[config.mk]
export PLATFORM = ihp-sg13g2
export DESIGN_NAME = chan_mux_rr
export DESIGN_NICKNAME = d
export VERILOG_FILES = /design/src/rtl/chan_mux_pkg.sv /design/src/rtl/rr_arbiter.sv /design/src/rtl/chan_mux_rr.sv
export SDC_FILE = /design/constraint.sdc
export NUM_CORES = 1
export LEC_CHECK = 0
export ABC_AREA = 1
export BUFFER_PORTS_ARGS = -buffer_cell sg13g2_buf_2
export CAP_MARGIN = 20
export CORE_AREA = 20 20 83 86
export CTS_CLUSTER_DIAMETER = 120
export DETAILED_ROUTE_END_ITERATION = 8
export DIE_AREA = 0 0 103 106
export PLACE_DENSITY = 0.76
export SETUP_SLACK_MARGIN = 0.2
export SYNTH_ARGS = -nofsm -noshare
export SYNTH_HDL_FRONTEND = slang
export SYNTH_SLANG_ARGS = --single-unit
[constraint.sdc]
create_clock -name clk -period 1.37 [get_ports clk]
set_input_delay 0.0685 -clock clk [delete_from_list [all_inputs] [get_ports clk]]
set_output_delay 0.0685 -clock clk [all_outputs]
set_load 0.02 [all_outputs]
[src/rtl/chan_mux_pkg.sv]
// Shared types and defaults for the channel mux: mode encoding, default sizes,
// and a one-hot to index helper used on the grant vector.
package chan_mux_pkg;

    typedef enum logic {
        MODE_FIXED = 1'b0,
        MODE_RR    = 1'b1
    } mode_e;

    localparam int NCH_DEF = 4;
    localparam int W_DEF   = 8;

    // Grant vectors are at most 16 wide; callers zero-extend and truncate the result.
    function automatic logic [3:0] oh2idx(input logic [15:0] oh);
        logic [3:0] idx;
        idx = '0;
        for (int i = 0; i < 16; i++) begin
            if (oh[i]) idx |= 4'(i);
        end
        return idx;
    endfunction

endpackage

[src/rtl/rr_arbiter.sv]
// Round-robin arbiter: one-hot grant of the first request at or above ptr, wrapping.
// Latency: purely combinational.
// Backpressure: none; the caller qualifies the grant with its own load condition.
module rr_arbiter #(
    parameter int NCH = 4,
    parameter int PW  = 2
) (
    input  logic [NCH-1:0] req,
    input  logic [PW-1:0]  ptr,
    output logic [NCH-1:0] gnt
);

    localparam logic [NCH-1:0] ONE = NCH'(1);

    logic [NCH-1:0] upper;
    logic [NCH-1:0] masked;

    // Requests at or above ptr win first; otherwise wrap to the lowest request.
    assign upper  = ~((ONE << ptr) - ONE);
    assign masked = req & upper;
    assign gnt    = (|masked) ? (masked & (~masked + ONE)) : (req & (~req + ONE));

endmodule

[src/rtl/chan_mux_rr.sv]
// N-channel to one mux, fixed-select or round-robin, with a registered output stage.
// Latency: one cycle from accept to y. Backpressure: y_ready low holds y and drops all d_ready.
// CHAN_MUX_RR_PARITY_EN adds y_par, the registered even parity of y.
module chan_mux_rr
    import chan_mux_pkg::*;
#(
    parameter int NCH = NCH_DEF,
    parameter int W   = W_DEF
) (
    input  logic                   clk,
    input  logic                   rst_n,
    input  logic [NCH*W-1:0]       d,
    input  logic [NCH-1:0]         d_valid,
    output logic [NCH-1:0]         d_ready,
    input  logic                   mode,
    input  logic [$clog2(NCH)-1:0] s,
    output logic [W-1:0]           y,
    output logic                   y_valid,
    input  logic                   y_ready,
    output logic [$clog2(NCH)-1:0] y_ch
`ifdef CHAN_MUX_RR_PARITY_EN
    ,
    output logic                   y_par
`endif
);

    localparam int SW = $clog2(NCH);

    logic [SW-1:0]  ptr;
    logic [SW-1:0]  ptr_nxt;
    logic [SW-1:0]  gnt_idx;
    logic [NCH-1:0] rr_gnt;
    logic [NCH-1:0] fix_gnt;
    logic [NCH-1:0] gnt;
    logic [W-1:0]   sel_dat;
    logic           rr_mode;
    logic           load;

    assign rr_mode = (mode_e'(mode) == MODE_RR);

    // An out-of-range s simply matches no channel.
    always_comb begin
        fix_gnt = '0;
        for (int i = 0; i < NCH; i++) begin
            fix_gnt[i] = d_valid[i] && (s == SW'(i));
        end
    end

    rr_arbiter #(
        .NCH (NCH),
        .PW  (SW)
    ) u_arb (
        .req (d_valid),
        .ptr (ptr),
        .gnt (rr_gnt)
    );

    assign gnt     = rr_mode ? rr_gnt : fix_gnt;
    assign load    = (!y_valid || y_ready) && (|gnt);
    assign d_ready = (load && rst_n) ? gnt : '0;
    assign gnt_idx = SW'(oh2idx(16'(gnt)));
    assign ptr_nxt = (gnt_idx == SW'(NCH - 1)) ? '0 : gnt_idx + SW'(1);

    always_comb begin
        sel_dat = '0;
        for (int i = 0; i < NCH; i++) begin
            if (gnt[i]) sel_dat |= d[i*W +: W];
        end
    end

    always_ff @(posedge clk or negedge rst_n) begin
        if (!rst_n) begin
            ptr <= '0;
        end else if (load && rr_mode) begin
            ptr <= ptr_nxt;
        end
    end

    always_ff @(posedge clk or negedge rst_n) begin
        if (!rst_n) begin
            y       <= '0;
            y_ch    <= '0;
            y_valid <= 1'b0;
        end else if (load) begin
            y       <= sel_dat;
            y_ch    <= gnt_idx;
            y_valid <= 1'b1;
        end else if (y_ready) begin
            y_valid <= 1'b0;
        end
    end

`ifdef CHAN_MUX_RR_PARITY_EN
    always_ff @(posedge clk or negedge rst_n) begin
        if (!rst_n) begin
            y_par <= 1'b0;
        end else if (load) begin
            y_par <= ^sel_dat;
        end
    end
`endif

endmodule

# After elaboration in Yosys (flattened, before gate mapping)
# Cells that the tools add are included.
[classes]
addsub = 4
n_eq_ne = 4
shifts = 1
n_reduce_logical = 13
bitwise_logic = 9
mux = 13
[op_table]
columns = ["op", "count"]
rows = [
  ["$mux W8", 4],
  ["$or A8 B8 Y8", 3],
  ["$and A4 B4 Y4", 3],
  ["$mux W4", 3],
  ["$not A4 Y4", 3],
  ["$add A4 B1 Y4 const B", 2],
  ["$reduce_or A4 Y1", 2],
  ["$logic_and A1 B1 Y1", 7],
  ["$eq A2 B2 Y1 const B", 3],
  ["$mux W2", 3],
  ["$shl A1 B2 Y4 const A", 1],
  ["$sub A4 B1 Y4 const B", 1],
  ["$mux W1", 3],
  ["$add A2 B1 Y2 const B", 1],
  ["$eq A2 B1 Y1 const B", 1],
  ["$logic_not A2 Y1", 1],
  ["$reduce_bool A2 Y1", 1],
  ["$logic_not A1 Y1", 1],
  ["$logic_or A1 B1 Y1", 1],
]
[totals]
ff_bits = 13
wordCells = 48
input_bits = 42

# Logic depth before layout (Yosys ltp)
# Gate-level depths: netlist of the first run.
[depth]
word_depth = 16
depth_mapped = 14
ltp_nobuf = 12

# By module
# From an unflattened synthesis of the first run, not the netlist that was laid out.
[unflattened]
cells_unflattened = 142
hier_area_um2 = 1792.0
[by_module_without_submodules]
columns = ["mod", "seq_area_each_um2", "instances", "cells_each", "area_per_inst_um2"]
rows = [
  ["chan_mux_rr", 636.9, 1, 121, 1610.6],
  ["rr_arbiter", 0.0, 1, 21, 181.4],
]

# Worst setup path after synthesis of the first run
# Ideal clock, no wire load.
[synth_path]
path_kind = "register to output"
start = "reg ptr[1]"
end = "out d_ready[0]"
n_path_buf = 0
path_slack_ps = 194
stages_incl_launch_ff = 12
t_arrival_ps = 1108
required_ps = 1302
cell_sequence = "dfrbpq_1 > inv_1 > nand2_1 > nor2b_1 > nand4_1 > nand2_1 > nand2_1 > nand2_2 > inv_1 > nand2_1 > nand2_2 > nor3_1"
[synth_between]
elab_chain_len = 13
word_cells_on_any_way = 14
[synth_lines]
columns = ["item", "line_no", "text"]
rows = [
  ["from (decl)", "chan_mux_rr.sv:29", "logic [SW-1:0] ptr;"],
  ["from (signal assigned)", "chan_mux_rr.sv:75", "ptr <= ptr_nxt;"],
  ["$shl A1 B2 Y4 *", "rr_arbiter.sv:19", "assign upper = ~((ONE << ptr) - ONE);"],
  ["$sub A4 B1 Y4 *", "rr_arbiter.sv:19", ""],
  ["$not A4 Y4 *", "rr_arbiter.sv:19", ""],
  ["$and A4 B4 Y4 *", "rr_arbiter.sv:20", "assign masked = req & upper;"],
  ["$not A4 Y4", "rr_arbiter.sv:21", "assign gnt = (|masked) ? (masked & (~masked + ONE)) : (req & (~req + ONE));"],
  ["$add A4 B1 Y4", "rr_arbiter.sv:21", ""],
  ["$and A4 B4 Y4", "rr_arbiter.sv:21", ""],
  ["$mux W4 *", "rr_arbiter.sv:21", ""],
  ["$mux W4 *", "chan_mux_rr.sv:58", "assign gnt = rr_mode ? rr_gnt : fix_gnt;"],
  ["$reduce_or A4 Y1", "chan_mux_rr.sv:59", "assign load = (!y_valid || y_ready) && (|gnt);"],
  ["$logic_and A1 B1 Y1", "chan_mux_rr.sv:59", ""],
  ["$logic_and A1 B1 Y1", "chan_mux_rr.sv:60", "assign d_ready = (load && rst_n) ? gnt : '0;"],
  ["$mux W4 *", "chan_mux_rr.sv:60", ""],
  ["to (decl)", "chan_mux_rr.sv:14", "output logic [NCH-1:0] d_ready,"],
]
# Mark *: on every way between the ends. The rest lies on a longest branch, timed or not.

# Worst setup path in the final report of the first run
# Ends and elaborated chain as after synthesis.

==> results of run 1 <==
cells by family after synthesis:
logic type,Yosys count,share of synthesized area
flip-flops,13,0.362
AO/OA/AOI/OAI,21,0.116
AND/OR/NAND/NOR,83,0.399
buffers and inverters,24,0.124
repair_timing:
action | 4_1_cts | 5_1_grt
pin swaps | 6 | 4
gates cloned | 0 | 0
setup buffers | 17 | 0
resized for setup | 28 | 5
setup endpoints to repair | 16 | 17
stage by stage:
stage	util	TNS, ps
after floorplan	-	0
after CTS	0.666	0
after detailed placement	0.598	0
after global routing	0.678	-843
after global placement	0.598	0
final	0.678	0
routing by layer:
metal   global-route usage  up-vias  part of all wire
Metal2               0.178      564              0.52
Metal4                   0        0             0.045
Metal5                   0        -                 0
Metal3               0.105       60              0.44
Metal1                   -      639                 -
how the worst max path moves through the flow:
stage | start | end | slack [ps] | cells after the start
after floorplan | ptr[1] | d_ready[0] | 190 | 11
after global placement | ptr[1] | y[1] | 120 | 11
after detailed placement | ptr[1] | y[6] | 50 | 11
after CTS | ptr[1] | d_ready[0] | 40 | 12
after global routing | ptr[1] | d_ready[0] | -110 | 12
final | ptr[1] | d_ready[0] | 20 | 12
cells in the final DEF (no fill, tap or decap), types with 3 or more instances in the layout:
master	synthesis	routed
inv_1	18	17
nor2b_2	1	3
nor3_2	1	5
nand2_1	43	39
a22oi_1	8	8
dfrbpq_1	13	11
buf_1	1	18
o21ai_1	12	12
nor2_1	5	5
buf_2	1	66
nand3_1	14	14
nand2_2	6	10
buf_8	2	4
sequential cells by signal, indices dropped and copies added (netlist names):
| name | cells |
|---|---|
| y | 8 |
| ptr | 2 |
| y_ch | 2 |
| y_valid | 1 |
power breakdown:
group          switching [mW]  internal [mW]
logic                   0.426          0.349
registers              0.0626          0.730
clock network          0.0764         0.0463
total                   0.565           1.12
layout make-up:
cell class,instances,area [µm²],area share
flip-flops and latches,13,640,0.250
inverters,19,112,0.0439
clock inverters,1,5.44,0.00213
multi-input cells,104,963,0.376
repair buffers,86,811,0.317
clock buffers,3,27.2,0.0106
==> impl_metrics.csv, run 1 <==
group,metric,value,unit
route,routed_via_density,5.59,
sta,fin_hold_ws,98.8,ps
die,core-area,3770,µm²
critical_path,crit_path_frequent_cell,"nand2_2",
clock_network,postCtsHoldBufs,0,
sta,fin_skew,2.27,ps
place,placed_cell_area,2260,µm²
sta,fin_ws,21.8,ps
critical_path,criticalPathCategory,"flip-flop to output port",
critical_path,r2r_slack,30,ps
route,dr_wl_metal4,240,µm
power,vdd_drop_max,0.00603,V
cells_and_area,finalNetCount,269,
clock_network,clock-sinks,13,
power,p_per_area,660,nW/µm²
route,drt_iter0_markers,118,
cells_and_area,antenna_cells,0,
clock_network,htree_levels,1,
flow_run,cap_violations,0,
synth,synth_common_cells,"nand2_1 (43), inv_1 (18), nand3_1 (14)",
place,preCtsSetupSlack,54.6,ps
global_route,grt_pass1_wl,8.11,mm
clock_network,numCtsBuffers,3,
sta,max_slew_margin,0.922,
route,drcViolationCount,0,
global_route,grt_usage,0.0681,
die,placementRows,16,
die,nWellTaps,0,
cells_and_area,syn_to_final_growth,45.3,%
route,via_count,1263,
critical_path,critPathSlowestCell,"dfrbpq_2",
clock_network,cts_root_buffer,"buf_2",
critical_path,r2r-start,"ptr[1]",
synth,synth_area_leaders,"dfrbpq_1 (36%), nand2_1 (18%), nand3_1 (7.2%)",
sta,worstMarginPinSlew,196,ps
critical_path,rr_worst_depth,13,
clock_network,cts_max_path_buffers,2,
synth,synth_area_leader_cell,"dfrbpq_1",
synth,synth_seq_cells,13,
clock_network,path_clk_slew,70,ps
synth,synth_fp_nets,183,
global_route,grt_pass1_vias,1262,
global_route,grt_max_degree,9,
place,place_congestion,0.593,
hold_path,hold_path_class,"primary input to async pin",
place,io_buffers,56,
critical_path,cp_top_family,"simple AND/OR/NAND/NOR gates",
synth,syn_area,1760,µm²
power,finalPower,1.69,mW
global_route,grt_antenna_before_repair,0,
die,start_util,0.467,
synth,synth_warnings,1,
cells_and_area,stdcell_count,226,
clock_network,insertion_delay,170,ps
sta,drv_fanout,0,
die,dieArea,10900,µm²
place,dp_hpwl,4.09,mm
critical_path,crit_path_max_incr_delay,230,ps
synth,postSynthCellCount,141,
global_route,overflow,0,
power,p_leak,94.6,nW
critical_path,cp_num_buf_inv,3,
sta,fin_crit,1350,ps
cells_and_area,fin_area,2560,µm²
route,wl_per_cell,23.5,µm
critical_path,crit_fanout,5,
die,die_x,103,µm
synth,yosys.area.top_type_share,0.362,
sta,period_share,0.984,
clock_network,tritoncts,"built",
place,dp.cells,205,
sta,slew_viol_final,0,
critical_path,startpoint_type,"flip-flop",
route,firstDrtPassIters,4,
sta,rsz0062_at_grt,"yes",
synth,synth_top_flop_cell,"dfrbpq_1",
route,routed_wl,5.30,mm
die,die_y,106,µm
critical_path,critical_path_required,1300,ps
sta,setup_violations,0,
synth,yosysSeqAreaShare,0.362,
route,drtAntennaViolNets,0,
critical_path,cp_cell_sequence,"inv_2 -> nand2_2 -> nor2b_2 -> nand4_1 -> nand2_1 -> nand2_2 -> nand2_2 -> inv_2 -> nand2_2 -> nand2_2 -> nor3_2 -> buf_2",
route,drt-metal2-wl,2.76,mm
die,ios,57,
synth,yosysMostFrequentCell,"nand2_1",
sta,fmax,742,MHz
critical_path,arrival,1280,ps
synth,ys_types,23,
route,route.metal3.wl,2.31,mm
synth,avgSynthCellArea,12.5,µm²
cells_and_area,drive_above_1_share,0.429,
cells_and_area,nFillCells,199,
sta,hold_viol_final,0,
critical_path,r2r_end,"y_valid",
critical_path,crit_path_end_kind,"output port",
status,status,"complete, no violations",
Power figures use the tool's default switching activity.
==> run 2, diff against run 1 <==
==> constraint.sdc (replaced) <==
create_clock -name clk -period 1.37 [get_ports clk]
set_input_delay 0.137 -clock clk [delete_from_list [all_inputs] [get_ports clk]]
set_output_delay 0.137 -clock clk [all_outputs]
set_load 0.02 [all_outputs]
==> impl_metrics.csv, run 2 (synthesis gave the netlist of run 1 again) <==
group,metric,value,unit
status,status,"finished with violations",
clock_network,postCtsHoldBufs,0,
clock_network,insertion_delay,170,ps
clock_network,cts_max_path_buffers,2,
critical_path,criticalPathCategory,"flip-flop to output port",
die,placementRows,16,
route,routed_via_density,5.34,
critical_path,arrival,1300,ps
route,via_count,1201,
sta,fin_ws,-67.0,ps
critical_path,crit_path_end_kind,"output port",
place,io_buffers,56,
critical_path,critical_path_required,1230,ps
global_route,grt_pass1_vias,1257,
die,dieArea,10900,µm²
critical_path,crit_path_frequent_cell,"nand2_2",
critical_path,crit_path_max_incr_delay,230,ps
flow_run,cap_violations,0,
global_route,grt_max_degree,9,
cells_and_area,final_common_cell,"buf_2",
sta,fin_crit,1440,ps
cells_and_area,mostFrequentLayoutCells,"buf_2 (63), nand2_1 (34), buf_1 (18), inv_1 (17), nand2_2 (15)",
sta,worstMarginPinSlew,197,ps
cells_and_area,multiInputGateArea,982,µm²
cells_and_area,syn_to_final_growth,50.5,%
cells_and_area,reg.largest.list,"y x8, ptr x2, y_ch x2",
clock_network,cts_root_buffer,"buf_2",
place,preCtsSetupSlack,6.18,ps
power,p_per_area,677,nW/µm²
global_route,grt_pass1_wl,8.22,mm
sta,hold_viol_final,0,
cells_and_area,stdcell_count,225,
critical_path,cp_cell_sequence,"inv_2 -> nand2_2 -> nor2b_2 -> nand4_1 -> nand2_1 -> nand2_2 -> nand2_2 -> nor2b_2 -> nand2_2 -> nand2_2 -> nor3_2 -> buf_2",
cells_and_area,drive_above_1_share,0.453,
clock_network,path_clk_slew,80,ps
power,vdd_drop_max,0.00251,V
global_route,grt_antenna_before_repair,0,
die,ios,57,
global_route,overflow,0,
sta,period_share,1.05,
route,drcViolationCount,0,
status,violations,"negative setup slack",
route,wl_per_cell,23.5,µm
die,core-area,3770,µm²
route,firstDrtPassIters,4,
route,drt_iter0_markers,57,
clock_network,tritoncts,"built",
cells_and_area,antenna_cells,0,
die,nWellTaps,0,
clock_network,clock-sinks,13,
clock_network,numCtsBuffers,3,
cells_and_area,nFillCells,189,
place,place_congestion,0.588,
sta,slew_viol_final,0,
power,p_leak,91.0,nW
cells_and_area,largest_reg_flops,8,
critical_path,startpoint_type,"flip-flop",
cells_and_area,finalNetCount,268,
die,die_y,106,µm
sta,fin_skew,2.27,ps
route,routed_wl,5.30,mm
die,start_util,0.467,
sta,rsz0062_at_grt,"yes",
global_route,grt_usage,0.0685,
sta,drv_fanout,0,
clock_network,htree_levels,1,
sta,fmax,696,MHz
place,dp_hpwl,4.11,mm
critical_path,crit_fanout,4,
route,drtAntennaViolNets,0,
sta,max_slew_margin,0.921,
cells_and_area,regMostFlops,"y",
critical_path,critPathSlowestCell,"dfrbpq_2",
cells_and_area,seq_area,640,µm²
place,dp.cells,203,
sta,setup_violations,5,
hold_path,hold_path_class,"primary input to async pin",
die,die_x,103,µm
==> run 2: changes by cell type in the layout (fill, tap and decap cells not counted) <==
cell,delta
buf_8,+1
buf_16,+2
and3_2,+1
buf_2,-3
nand2_2,+5
nand2_1,-5
and3_1,-1
buf_4,-1
==> run 2: area by class of cell <==
cell class              count  area share
multi-input cells         104       0.370
clock buffers               3      0.0103
clock inverters             1     0.00205
repair buffers             85       0.333
inverters                  19      0.0424
flip-flops and latches     13       0.242
==> run 2: through the flow <==
stage / hold slack (ps) / cell area (µm²) / util / power [mW] / setup TNS (ps)
floorplan: 234 / 1800 / - / 1.23 / 0
global placement: 279 / 2280 / 0.604 / 1.40 / 0
detailed placement: 281 / 2280 / 0.604 / 1.42 / 0
CTS: 144 / 2580 / 0.684 / 1.74 / -123
global route: 127 / 2650 / 0.702 / 1.90 / -1280
finish: 144 / 2650 / 0.702 / 1.80 / -202
==> run 2: path summary, 6_finish.rpt <==
kind | startpoint | end | slack [ps] | cells past startpoint
max | ptr[1] | d_ready[1] | -70 | 12
min | rst_n | ptr[1] | 140 | 1
max reg2reg | ptr[0] | y_ch[1] | -20 | 13
min in group clk | d[3] | y[3] | 220 | 5
min reg2reg | y_ch[0] | y_ch[0] | 300 | 2
max in group asynchronous | rst_n | y[7] | 960 | 2
==> run 2: layer usage <==
| layer | track usage | vias up | wire length (µm) |
|---|---|---|---|
| Metal5 | 0 | - | 0 |
| Metal4 | 0.00230 | 0 | 132 |
| Metal3 | 0.0997 | 29 | 2200 |
| Metal2 | 0.185 | 537 | 2960 |
| Metal1 | - | 635 | - |
==> run 2: critical path, delay by kind of cell (launching register included) <==
family                 cells  cell delay, ps
flip-flops                 1             230
AND/OR/NAND/NOR           10             720
buffers and inverters      2             170
==> run 2: where the power goes <==
group	switching [mW]	internal (mW)
sequential	0.0634	0.730
combinational	0.453	0.425
clock	0.0789	0.0463
==> run 2: timing repair <==
item                                   CTS  global route
pin swaps                                8             7
setup buffers                           14             4
setup endpoints to repair               16            17
resized for setup                       29             5
endpoints found under the hold margin    0             0
==> run 3, diff against run 2 <==
--- a/config.mk
+++ b/config.mk
@@ -13,4 +13,5 @@
 export DETAILED_ROUTE_END_ITERATION = 8
 export DIE_AREA = 0 0 103 106
+export MAX_ROUTING_LAYER = Metal4
 export PLACE_DENSITY = 0.76
 export SETUP_SLACK_MARGIN = 0.2
==> constraint.sdc (replaced) <==
create_clock -name clk -period 1.37 [get_ports clk]
set_input_delay 0.137 -clock clk [delete_from_list [all_inputs] [get_ports clk]]
set_output_delay 0.137 -clock clk [all_outputs]
set_load 0.005 [all_outputs]
==> impl_metrics.csv, run 3 (synthesis gave the netlist of run 1 again) <==
group,metric,value,unit
cells_and_area,largest_reg_flops,8,
clock_network,numCtsBuffers,3,
route,routed_wl,5.23,mm
place,io_buffers,56,
global_route,grt_pass1_vias,1158,
die,placementRows,16,
critical_path,criticalPathCategory,"flip-flop to output port",
global_route,overflow,0,
die,die_y,106,µm
die,die_x,103,µm
critical_path,arrival,1250,ps
die,core-area,3770,µm²
global_route,grt_usage,0.0881,
route,dr_wl_metal4,130,µm
global_route,grt_max_degree,9,
clock_network,tritoncts,"built",
sta,worstMarginPinSlew,221,ps
cells_and_area,fin_area,2630,µm²
place,placed_cell_area,2240,µm²
clock_network,postCtsHoldBufs,0,
cells_and_area,mostFrequentLayoutCells,"buf_2 (65), nand2_1 (30), buf_1 (20), nand2_2 (19), inv_1 (16)",
critical_path,startpoint_type,"flip-flop",
clock_network,htree_levels,1,
power,p_leak,90.9,nW
place,dp_hpwl,4.04,mm
die,nWellTaps,0,
route,drt-metal2-wl,2.99,mm
route,firstDrtPassIters,4,
sta,fin_skew,0.660,ps
sta,setup_violations,3,
hold_path,hold_path_class,"primary input to async pin",
place,preCtsSetupSlack,31.7,ps
sta,fmax,720,MHz
route,drtAntennaViolNets,0,
sta,rsz0062_at_grt,"yes",
flow_run,cap_violations,0,
place,place_congestion,0.729,
global_route,grt_antenna_before_repair,0,
cells_and_area,drive_above_1_share,0.467,
die,dieArea,10900,µm²
cells_and_area,regMostFlops,"y",
sta,fin_ws,-19.4,ps
status,status,"finished with violations",
clock_network,cts_root_buffer,"buf_2",
sta,period_share,1.01,
sta,hold_viol_final,0,
cells_and_area,reg.largest.list,"y x8, ptr x2, y_ch x2",
die,start_util,0.467,
route,routed_via_density,5.33,
route,route.metal3.wl,2.11,mm
power,finalPower,1.66,mW
route,wl_per_cell,23.0,µm
cells_and_area,syn_to_final_growth,49.3,%
sta,slew_viol_final,0,
power,p_per_area,630,nW/µm²
critical_path,critical_path_required,1230,ps
route,via_count,1210,
clock_network,insertion_delay,170,ps
sta,max_slew_margin,0.912,
sta,fin_hold_ws,203,ps
power,vdd_drop_max,0.0130,V
cells_and_area,finalNetCount,270,
route,drt_iter0_markers,56,
clock_network,path_clk_slew,80,ps
cells_and_area,antenna_cells,0,
sta,drv_fanout,0,
clock_network,clock-sinks,13,
critical_path,crit_fanout,4,
global_route,grt_pass1_wl,7.53,mm
cells_and_area,postLayoutCoreUtil,0.697,
clock_network,cts_max_path_buffers,2,
route,drcViolationCount,0,
critical_path,crit_path_end_kind,"output port",
die,ios,57,
status,violations,"negative setup slack",
sta,fin_crit,1390,ps
cells_and_area,final_common_cell,"buf_2",
[run 3: timing repair]
action	CTS	global route
endpoints found under the hold margin	0	0
resized for setup	29	13
pin swaps	6	12
setup endpoints to repair	16	16
setup buffers	15	5
[run 3: critical path, stage by stage (launching register included)]
cell and delay [ps]:
dfrbpq_2 230, inv_2 30, nand2_2 30, nor2b_2 120, nand4_1 100, nand2_1 70, nand2_2 60, nand2_2 50
inv_2 40, nand2_2 50, nand2_2 90, nor3_2 100, buf_2 100
[run 3: per-stage QoR]
step	TNS, ps	instances
floorplan	0	141
global placement	0	203
detailed placement	0	203
CTS	0	222
global route	-1050	227
finish	-29.3	227
[run 3: area by class of cell]
type                    count  area [µm²]
clock buffers               3        27.2
fillers                   194        1140
flip-flops and latches     13         640
inverters                  19         114
multi-input cells         104         996
clock inverters             1        5.44
repair buffers             87         847
[run 3: routing by layer]
metal   up-vias  share of wire  track usage
Metal1      639              -            -
Metal3       22           0.40       0.0908
Metal4        0          0.025            0
Metal2      549           0.57        0.172
Metal5        -              0            -
[run 3: where the power goes]
part / switching, mW / internal, mW / total, mW
clock: 0.0832 / 0.0465 / 0.130
combinational: 0.363 / 0.377 / 0.740
sequential: 0.0581 / 0.728 / 0.786
total: 0.504 / 1.15 / 1.66
[run 3: worst paths after layout]
check                         from    endpoint  slack [ps]  depth (start not counted)
max                         ptr[1]  d_ready[0]         -20                         12
min                          rst_n        y[6]         200                          1
max reg2reg                 ptr[0]     y_ch[0]          20                         13
min reg2reg                y_ch[0]     y_ch[0]         310                          2
max in group asynchronous    rst_n     y_ch[1]         880                          2
min in group clk              d[1]        y[1]         220                          5
